`config.mk`:
```
export PLATFORM = asap7
export DESIGN_NAME = bsg_manycore_array_reset_sequencer
export DESIGN_NICKNAME = d
export VERILOG_FILES = /design/src/rtl/bsg_manycore_array_reset_sequencer.sv
export SDC_FILE = /design/constraint.sdc
export NUM_CORES = 1
export LEC_CHECK = 0
export BUFFER_PORTS_ARGS = -buffer_cell BUFx2_ASAP7_75t_R
export CAP_MARGIN = 0
export CORE_MARGIN = 0.75
export CORE_UTILIZATION = 30
export CORNER = BC
export DETAILED_ROUTE_END_ITERATION = 8
export SYNTH_ARGS = -nofsm -noshare
export SYNTH_HDL_FRONTEND = slang
export SYNTH_SLANG_ARGS = --single-unit
export TNS_END_PERCENT = 1
```
`constraint.sdc`:
```
# times in ps, capacitances in fF
create_clock -name clk_i -period 312 [get_ports clk_i]
set_clock_uncertainty 20 [all_clocks]
set_input_delay 15.6 -clock clk_i [delete_from_list [all_inputs] [get_ports clk_i]]
set_output_delay 15.6 -clock clk_i [all_outputs]
set_load 2 [all_outputs]
```
`src/rtl/bsg_manycore_array_reset_sequencer.sv`:
```
// Bring-up sequencer for one compute-tile subarray.
// All columns are held in reset for hold_cycles_p cycles after an accepted
// start. Columns are then released one per stagger_cycles_p cycles, west to
// east. Each column also receives its global X/Y coordinate.
//
// Ports:
//   clk_i, reset_n_i     clock and async active-low reset
//   start_v_i            request a (re)sequence; accepted when start_ready_o=1
//   start_ready_o        high in IDLE and DONE
//   origin_x_i/_y_i      coordinates of column 0 / top row, sampled on accept
//   reset_o              per-column active-high reset
//   global_x_o/_y_o      packed per-column coordinates, column c at [c*W +: W]
//   done_o               every column has been released
//
// Optional build macro BSG_MANYCORE_RESET_SEQ_STATUS_EN adds two outputs:
//   cols_released_o      number of columns whose reset_o is 0
//   done_pulse_o         high for one cycle on entry to DONE
module bsg_manycore_array_reset_sequencer #(
    parameter int unsigned num_cols_p       = 4,
    parameter int unsigned x_cord_width_p   = 7,
    parameter int unsigned y_cord_width_p   = 7,
    parameter int unsigned hold_cycles_p    = 16,
    parameter int unsigned stagger_cycles_p = 4
) (
    input  logic                                 clk_i,
    input  logic                                 reset_n_i,
    input  logic                                 start_v_i,
    output logic                                 start_ready_o,
    input  logic [x_cord_width_p-1:0]            origin_x_i,
    input  logic [y_cord_width_p-1:0]            origin_y_i,
    output logic [num_cols_p-1:0]                reset_o,
    output logic [num_cols_p*x_cord_width_p-1:0] global_x_o,
    output logic [num_cols_p*y_cord_width_p-1:0] global_y_o,
    output logic                                 done_o
`ifdef BSG_MANYCORE_RESET_SEQ_STATUS_EN
    ,
    output logic [$clog2(num_cols_p+1)-1:0]      cols_released_o,
    output logic                                 done_pulse_o
`endif
);

    localparam int unsigned MAX_CYC = (hold_cycles_p > stagger_cycles_p) ? hold_cycles_p
                                                                         : stagger_cycles_p;
    localparam int unsigned CNT_W   = $clog2(MAX_CYC + 1);
    localparam int unsigned COL_W   = $clog2(num_cols_p + 1);
    localparam int unsigned XW      = x_cord_width_p;
    localparam int unsigned YW      = y_cord_width_p;

    typedef enum logic [1:0] {
        IDLE    = 2'd0,
        HOLD    = 2'd1,
        RELEASE = 2'd2,
        DONE    = 2'd3
    } state_e;

    state_e                       state_q, state_d;
    logic [CNT_W-1:0]             cnt_q, cnt_d;
    logic [COL_W-1:0]             col_q, col_d;
    logic [num_cols_p-1:0]        reset_d;
    logic [num_cols_p*XW-1:0]     global_x_d;
    logic [num_cols_p*YW-1:0]     global_y_d;
    logic                         done_d;
    logic                         ready_d;

    // State, counters and all outputs are flops.
    always_ff @(posedge clk_i or negedge reset_n_i) begin
        if (!reset_n_i) begin
            state_q       <= IDLE;
            cnt_q         <= '0;
            col_q         <= '0;
            reset_o       <= '1;
            global_x_o    <= '0;
            global_y_o    <= '0;
            done_o        <= 1'b0;
            start_ready_o <= 1'b1;
        end else begin
            state_q       <= state_d;
            cnt_q         <= cnt_d;
            col_q         <= col_d;
            reset_o       <= reset_d;
            global_x_o    <= global_x_d;
            global_y_o    <= global_y_d;
            done_o        <= done_d;
            start_ready_o <= ready_d;
        end
    end

    // Next-state and next-output logic.
    always_comb begin
        state_d    = state_q;
        cnt_d      = cnt_q;
        col_d      = col_q;
        reset_d    = reset_o;
        global_x_d = global_x_o;
        global_y_d = global_y_o;
        done_d     = done_o;

        unique case (state_q)
            IDLE, DONE: begin
                if (start_v_i) begin
                    state_d = HOLD;
                    cnt_d   = '0;
                    col_d   = '0;
                    reset_d = '1;
                    done_d  = 1'b0;
                    for (int unsigned c = 0; c < num_cols_p; c++) begin
                        global_x_d[c*XW +: XW] = XW'(origin_x_i + XW'(c));
                        global_y_d[c*YW +: YW] = origin_y_i;
                    end
                end
            end
            HOLD: begin
                if (cnt_q == CNT_W'(hold_cycles_p - 1)) begin
                    cnt_d      = '0;
                    reset_d[0] = 1'b0;
                    col_d      = COL_W'(1);
                    if (num_cols_p == 1) begin
                        state_d = DONE;
                        done_d  = 1'b1;
                    end else begin
                        state_d = RELEASE;
                    end
                end else begin
                    cnt_d = cnt_q + CNT_W'(1);
                end
            end
            RELEASE: begin
                if (cnt_q == CNT_W'(stagger_cycles_p - 1)) begin
                    cnt_d = '0;
                    for (int unsigned c = 0; c < num_cols_p; c++) begin
                        if (COL_W'(c) == col_q) begin
                            reset_d[c] = 1'b0;
                        end
                    end
                    col_d = col_q + COL_W'(1);
                    // The column just cleared was the easternmost one.
                    if (col_q == COL_W'(num_cols_p - 1)) begin
                        state_d = DONE;
                        done_d  = 1'b1;
                    end
                end else begin
                    cnt_d = cnt_q + CNT_W'(1);
                end
            end
            default: begin
                state_d = IDLE;
            end
        endcase

        ready_d = (state_d == IDLE) || (state_d == DONE);
    end

`ifdef BSG_MANYCORE_RESET_SEQ_STATUS_EN
    logic done_pulse_q;

    // One-cycle flag marking the first cycle spent in DONE.
    always_ff @(posedge clk_i or negedge reset_n_i) begin
        if (!reset_n_i) begin
            done_pulse_q <= 1'b0;
        end else begin
            done_pulse_q <= (state_d == DONE) && (state_q != DONE);
        end
    end

    // The column index is the count of released columns: 0 on accept, N in DONE.
    assign cols_released_o = col_q;
    assign done_pulse_o    = done_pulse_q;
`endif

endmodule

```
==> results.json, run 1 <==
{
  "status": "completed",
  "die-height_um": 13.3,
  "max_stage_delay_ps": 69,
  "die_x_um": 13.3,
  "p_switching_uw": 516,
  "cts-root-buf": "BUFx4",
  "io-pin-count": 79,
  "synthArstFlopShare_pct": 100,
  "drive_gt1_share_pct": 41.8,
  "worstSetupPathDepth": 4,
  "grt_pass1_vias": 2896,
  "synth_cells": 303,
  "syn-cell-area_um2": 41.5,
  "drt-initial-drc-count": 74,
  "p_int_uw": 773,
  "multiInputGateArea_um2": 17.3,
  "overflow": 0,
  "final_cells": 529,
  "critPathCaptureType": "flip-flop",
  "start_util_pct": 30.5,
  "gp_congestion": 0.526,
  "r2r_start": "state_q[1]$_DFF_PN0_",
  "rr_worst_depth": 4,
  "period_minus_slack_ps": 251,
  "regArea_um2": 18.6,
  "swShare_pct": 40.0,
  "crit_chain": "XNOR2x2 > NAND2x2 > OA211x2 > OR3x1",
  "seqPwrFrac_pct": 35.7,
  "r2r-end": "cnt_q[2]$_DFFE_PN0P_",
  "globalRoutem3Util_pct": 12.0,
  "synthSimpleGateAreaFrac_pct": 15.6,
  "routed_wl_um": 880,
  "required_ps": 332,
  "crit_buf_inv": 0,
  "ff2ff_setup_slack_ps": 61,
  "num_rows": 43,
  "synth.cells.most_frequent": "DFFASRHQNx1 (49), INVx1 (49), BUFx2 (29), AO21x1 (28), OA21x2 (22)",
  "synth_compound_area_share_pct": 21.1,
  "power_density_nw_per_um2": 24500,
  "place_inst": 476,
  "grt_max_degree": 33,
  "ant_nets": 0,
  "finalSetupTns_ps": 0,
  "whs_ps": 0.908,
  "fin_crit_sh_pct": 80.4,
  "yosys.area_share.adder_pct": 0.316,
  "power_frac_clock_pct": 9.9,
  "grt_busiest_layer": "M2",
  "wl_per_cell_um": 1.66,
  "ys_seq_area_share_pct": 44.7,
  "crit_family": "flip-flops",
  "startpoint": "state_q[1]$_DFF_PN0_",
  "die-area_um2": 176,
  "tightest_slew_ps": 117,
  "fmax_mhz": 3980,
  "insertion_delay_ps": 44,
  "start_kind": "flip-flop",
  "grt_pass1_wl_um": 1380,
  "path_class": "reg2reg",
  "synth_flop_cell": "DFFASRHQNx1",
  "synth_comb_area_leader": "compound AO/OA/AOI/OAI gates",
  "max_cap_viol_count": 0,
  "yosysWarnings": 1,
  "cts_sinks": 49,
  "num_antenna_cells": 0,
  "synth_area_leaders": "DFFASRHQNx1 (45%), AO21x1 (5.9%), OA21x2 (5.4%), INVx1 (5.2%), BUFx2 (5.1%)",
  "layout.nets": 459,
  "clk_pin_slew_ps": 22,
  "vias": 3123,
  "core_um2": 136,
  "drcViolationCount": 0,
  "port_buffers": 78,
  "grt_setup_unrepaired": "no",
  "synthXorXnorAreaFrac_pct": 4.71,
  "hold_viol": 0,
  "syn_area_per_cell_um2": 0.137,
  "ys_ff_latch": 49,
  "ys_types": 35,
  "dp_hpwl_um": 621,
  "maxSlewViolCount": 0,
  "grt_use_total_pct": 6.11,
  "cp_slowest_cell": "DFFASRHQNx1",
  "combPwrFrac_pct": 54.5,
  "critPathArrivalTime_ps": 271,
  "slew_headroom_pct": 63.5,
  "use_m2_pct": 13.8,
  "numCtsBuffers": 5,
  "p_leak_uw": 0.0259,
  "hold_path_class": "in2reg",
  "critical_path.endpoint": "cnt_q[2]$_DFFE_PN0P_",
  "cts.path.max_buffers": 2,
  "tritoncts": "done",
  "h-tree-depth": 2,
  "synth_top_cell_by_area": "DFFASRHQNx1",
  "first_pass_iters": 2,
  "viasPerCell": 5.90,
  "crit_fanout": 32,
  "grt.m4_usage_pct": 2.06,
  "yosys.area.top_type_share_pct": 44.7,
  "setup_viol_count_final": 0,
  "area_growth_syn_to_layout_pct": 26.8,
  "nFillCells": 680,
  "vdd_drop_max_mv": 5.60
}
[registers in the layout, summed over array words and instances (netlist names)]
name,count
col_q,3
done_o,1
global_y_o,7
state_q,2
start_ready_o,1
global_x_o,26
cnt_q,5
reset_o,4
[power groups by stage]
stage | registers, µW | logic, µW | clock network [µW]
global route | 466 | 737 | 137
finish | 460 | 702 | 127
CTS | 461 | 708 | 131
floorplan | 455 | 564 | 0
detailed placement | 468 | 691 | 0
global placement | 468 | 686 | 0
[layer usage]
layer / share of wire (%) / wire (µm)
M7: 0 / 0
M4: 8.5 / 75
M2: 40 / 348
M6: 0 / 0
M3: 48 / 419
M5: 4.2 / 37
[layout make-up]
type	instances	area share [%]
Inverter	50	4.18
Timing Repair Buffer	125	17.4
Multi-Input combinational cell	162	32.9
Sequential cell	49	35.3
Clock inverter	3	0.471
Clock buffer	5	0.970
Tap cell	86	4.76
Tie cell	49	4.07
[worst min-delay path: stages]
cell and delay, ps:
BUFx2 10, BUFx2 18, NAND2x1 7, AO21x1 15, OA21x2 12
[how the worst min path moves through the flow]
stage                                from                          to  slack [ps]  cells after the start
2_1_floorplan                   reset_n_i      reset_o[0]$_DFFE_PN1P_         -30                      0
3_3_place_gp                origin_y_i[3]  global_y_o[24]$_DFFE_PN0P_          19                      3
3_5_place_dp   global_x_o[26]$_DFFE_PN0P_  global_x_o[26]$_DFFE_PN0P_          20                      1
4_1_cts                         start_v_i        cnt_q[1]$_DFFE_PN0P_         0.1                      3
5_1_grt                         start_v_i        cnt_q[1]$_DFFE_PN0P_         0.6                      3
6_report                    origin_x_i[0]  global_x_o[11]$_DFFE_PN0P_         0.9                      5
[cell usage in the layout (no fill, tap or decap)]
| master | n |
|---|---|
| BUFx2 | 123 |
| INVx1 | 49 |
| DFFASRHQNx1 | 49 |
| TIEHIx1 | 49 |
| AO21x1 | 28 |
| OA21x2 | 22 |
| AND3x1 | 20 |
| AOI21x1 | 12 |
| OAI21x1 | 10 |
| NOR2x1 | 8 |
| AND4x1 | 8 |
| AND2x2 | 7 |
| XNOR2x2 | 7 |
| NAND2x1 | 6 |
| OR3x1 | 6 |
| BUFx4 | 5 |
| OR2x2 | 3 |
| XOR2x2 | 3 |
| OA211x2 | 3 |
| OR5x1 | 2 |
| AO32x1 | 2 |
| NAND3x1 | 2 |
| AO31x2 | 2 |
| XOR2x1 | 2 |
| AND5x1 | 2 |
| INVx3 | 2 |
| BUFx3 | 2 |
| INVx2 | 1 |
| NAND2x2 | 1 |
| OAI22x1 | 1 |
| MAJx2 | 1 |
| AND2x4 | 1 |
| AND3x4 | 1 |
| AOI22x1 | 1 |
| AO221x1 | 1 |
| INVx5 | 1 |
[kinds of logic (layout without fill, tap and decap cells)]
group	after synthesis	in the layout
flops	49	49
simple gates	67	67
other cells	1	49
buf+inv	91	183
fa+ha+maj	1	1
compound gates	82	82
xor+xnor	12	12
[metrics by stage]
stage,util [%],area [µm²],worst slack (ps),total power [µW]
after floorplan,-,43.6,124,1020
after global placement,35.7,48.6,72.0,1150
after detailed placement,35.7,48.6,67.5,1160
after CTS,38.7,52.6,64.2,1300
after global routing,38.7,52.6,52.8,1340
final,38.7,52.6,61.0,1290
[timing repair]
| item | 4_1_cts | 5_1_grt |
|---|---|---|
| endpoints found under the setup margin | 0 | 0 |
| setup buffers | 0 | 0 |
| hold buffers | 45 | 0 |
| gates resized for setup | 0 | 0 |
| endpoints found under the hold margin | 74 | 0 |
Power figures use the tool's default switching activity.
==> run 2, diff against run 1 <==
==> constraint.sdc (replaced) <==
# times in ps, capacitances in fF
create_clock -name clk_i -period 250 [get_ports clk_i]
set_clock_uncertainty 20 [all_clocks]
set_input_delay 12.5 -clock clk_i [delete_from_list [all_inputs] [get_ports clk_i]]
set_output_delay 12.5 -clock clk_i [all_outputs]
set_load 2 [all_outputs]
==> run 2 against run 1 <==
The flow now finishes with violations (negative hold slack). Register-to-register slack got worse by 34 ps. Clock power increased by 61%. Combinational power increased by 28%. Non-clock buffer count increased by 9.
==> results.json, run 2 (same netlist as run 1, synthesis figures left out) <==
{
  "status": "finished, violations left",
  "violations": "negative hold slack",
  "start_util_pct": 30.5,
  "vias": 3173,
  "final_common_cell": "BUFx2",
  "layout_common_cells": "BUFx2 (128), INVx1 (49), DFFASRHQNx1 (49), TIEHIx1 (49), AO21x1 (28)",
  "fin_crit_sh_pct": 89.0,
  "clk_pin_slew_ps": 21,
  "setup_viol_count_final": 0,
  "drt-initial-drc-count": 98,
  "viasPerCell": 5.90,
  "cts_sinks": 49,
  "ant_nets": 0,
  "io-pin-count": 79,
  "fmax_mhz": 4490,
  "cts-resized-gates": 0,
  "required_ps": 262,
  "largest_register_ff_count": 26,
  "area_growth_syn_to_layout_pct": 29.4,
  "max_cap_viol_count": 0,
  "p_leak_uw": 0.0271,
  "first_pass_iters": 3,
  "grt_pass1_wl_um": 1440,
  "finalSetupTns_ps": 0,
  "tightest_slew_ps": 125,
  "multiInputGateArea_um2": 17.3,
  "grt_use_total_pct": 6.33,
  "crit_fanout": 17,
  "dp_hpwl_um": 643,
  "maxSlewViolCount": 0,
  "cts.path.max_buffers": 2,
  "drive_gt1_share_pct": 42.9,
  "fin_area_um2": 53.7,
  "placed_area_um2": 49.0,
  "die-height_um": 13.3,
  "numCtsBuffers": 5,
  "grt_setup_unrepaired": "no",
  "regMostFlops": "global_x_o",
  "regArea_um2": 18.6,
  "port_buffers": 78,
  "whs_ps": -0.228,
  "min_to": "global_x_o[12]$_DFFE_PN0P_",
  "core_um2": 136,
  "critPathCaptureType": "flip-flop",
  "wl_per_cell_um": 1.64,
  "max_stage_delay_ps": 47,
  "drcViolationCount": 0,
  "tritoncts": "done",
  "grt_pass1_vias": 2948,
  "num_rows": 43,
  "path_class": "reg2reg",
  "start_kind": "flip-flop",
  "largestRegisters": "global_x_o: 26 flops, global_y_o: 7 flops, cnt_q: 5 flops",
  "num_antenna_cells": 0,
  "cp_slowest_cell": "DFFASRHQNx1",
  "hold_start": "origin_x_i[5]",
  "nFillCells": 685,
  "rr_worst_depth": 5,
  "hold_path_class": "in2reg",
  "h-tree-depth": 2,
  "holdPathStages": 5,
  "hold_viol": 1,
  "slew_headroom_pct": 61.0,
  "r2r_start": "state_q[0]$_DFF_PN0_",
  "crit_chain": "XNOR2x2 > NAND2x2 > BUFx6f > OA21x2 > BUFx2",
  "overflow": 0,
  "gp_congestion": 0.517,
  "routed_wl_um": 883,
  "power_density_nw_per_um2": 31200,
  "ff2ff_setup_slack_ps": 28,
  "die_x_um": 13.3,
  "grt_max_degree": 35,
  "r2r-end": "global_x_o[20]$_DFFE_PN0P_",
  "period_minus_slack_ps": 222,
  "critPathArrivalTime_ps": 234,
  "insertion_delay_ps": 44,
  "vdd_drop_max_mv": 7.20,
  "cts-root-buf": "BUFx4",
  "die-area_um2": 176,
  "layout.nets": 468
}
run 2: cell count changes in the layout (fill, tap and decap cells not counted), sizes merged:
cell  previous run  this run
BUF            130       141
INV             53        51
run 2: worst max path at each step:
stage | startpoint | endpoint | slack (ps) | cells past startpoint
6_report | state_q[0]$_DFF_PN0_ | global_x_o[20]$_DFFE_PN0P_ | 28 | 5
5_1_grt | state_q[0]$_DFF_PN0_ | global_x_o[20]$_DFFE_PN0P_ | 21 | 5
4_1_cts | state_q[0]$_DFF_PN0_ | global_x_o[20]$_DFFE_PN0P_ | 29 | 5
3_5_place_dp | state_q[0]$_DFF_PN0_ | global_x_o[20]$_DFFE_PN0P_ | 44 | 4
3_3_place_gp | state_q[0]$_DFF_PN0_ | global_x_o[10]$_DFFE_PN0P_ | 47 | 4
2_1_floorplan | cnt_q[0]$_DFFE_PN0P_ | reset_o[3]$_DFFE_PN1P_ | 62 | 4
run 2: repair_timing:
item                       4_1_cts  5_1_grt
hold buffers                    50        0
hold endpoints to repair        67        0
setup buffers                    0        0
setup endpoints to repair        0        0
run 2: power breakdown:
group,internal [µW],leakage [µW],switching (µW)
logic,438,0.0204,462
registers,485,0.00574,85.2
clock network,105,0.000902,99.8
total,1030,0.0271,647
run 2: worst max-delay path, delay by kind of cell, from the launching register on:
| kind | cells | cell delay, ps |
|---|---|---|
| xor+xnor | 1 | 44 |
| buf+inv | 2 | 39 |
| compound gates | 1 | 19 |
| flops | 1 | 47 |
| simple gates | 1 | 37 |
run 2: layout make-up:
cell class | instances | area share, %
flip-flops and latches | 49 | 34.6
repair buffers | 134 | 18.5
well taps | 86 | 4.67
multi-input cells | 162 | 32.2
clock buffers | 7 | 1.82
inverters | 50 | 4.10
clock inverters | 1 | 0.163
tie cells | 49 | 3.99
run 2: per-layer routing:
metal	global-route usage, %	vias to the layer above	routed length (µm)
M1	-	1213	-
M2	14.2	1746	347
M3	12.8	165	434
M4	2.03	49	68
M5	1.75	0	32
M6	0	0	0
M7	0	-	0
run 2: metrics by stage:
stage | total power, µW | utilization, % | cells | setup WS (ps)
final | 1670 | 39.5 | 538 | 27.5
after floorplan | 1270 | - | 351 | 62.2
after CTS | 1680 | 39.5 | 538 | 28.9
after global routing | 1740 | 39.5 | 538 | 20.8
after global placement | 1450 | 36.0 | 480 | 46.7
after detailed placement | 1450 | 36.0 | 480 | 44.3
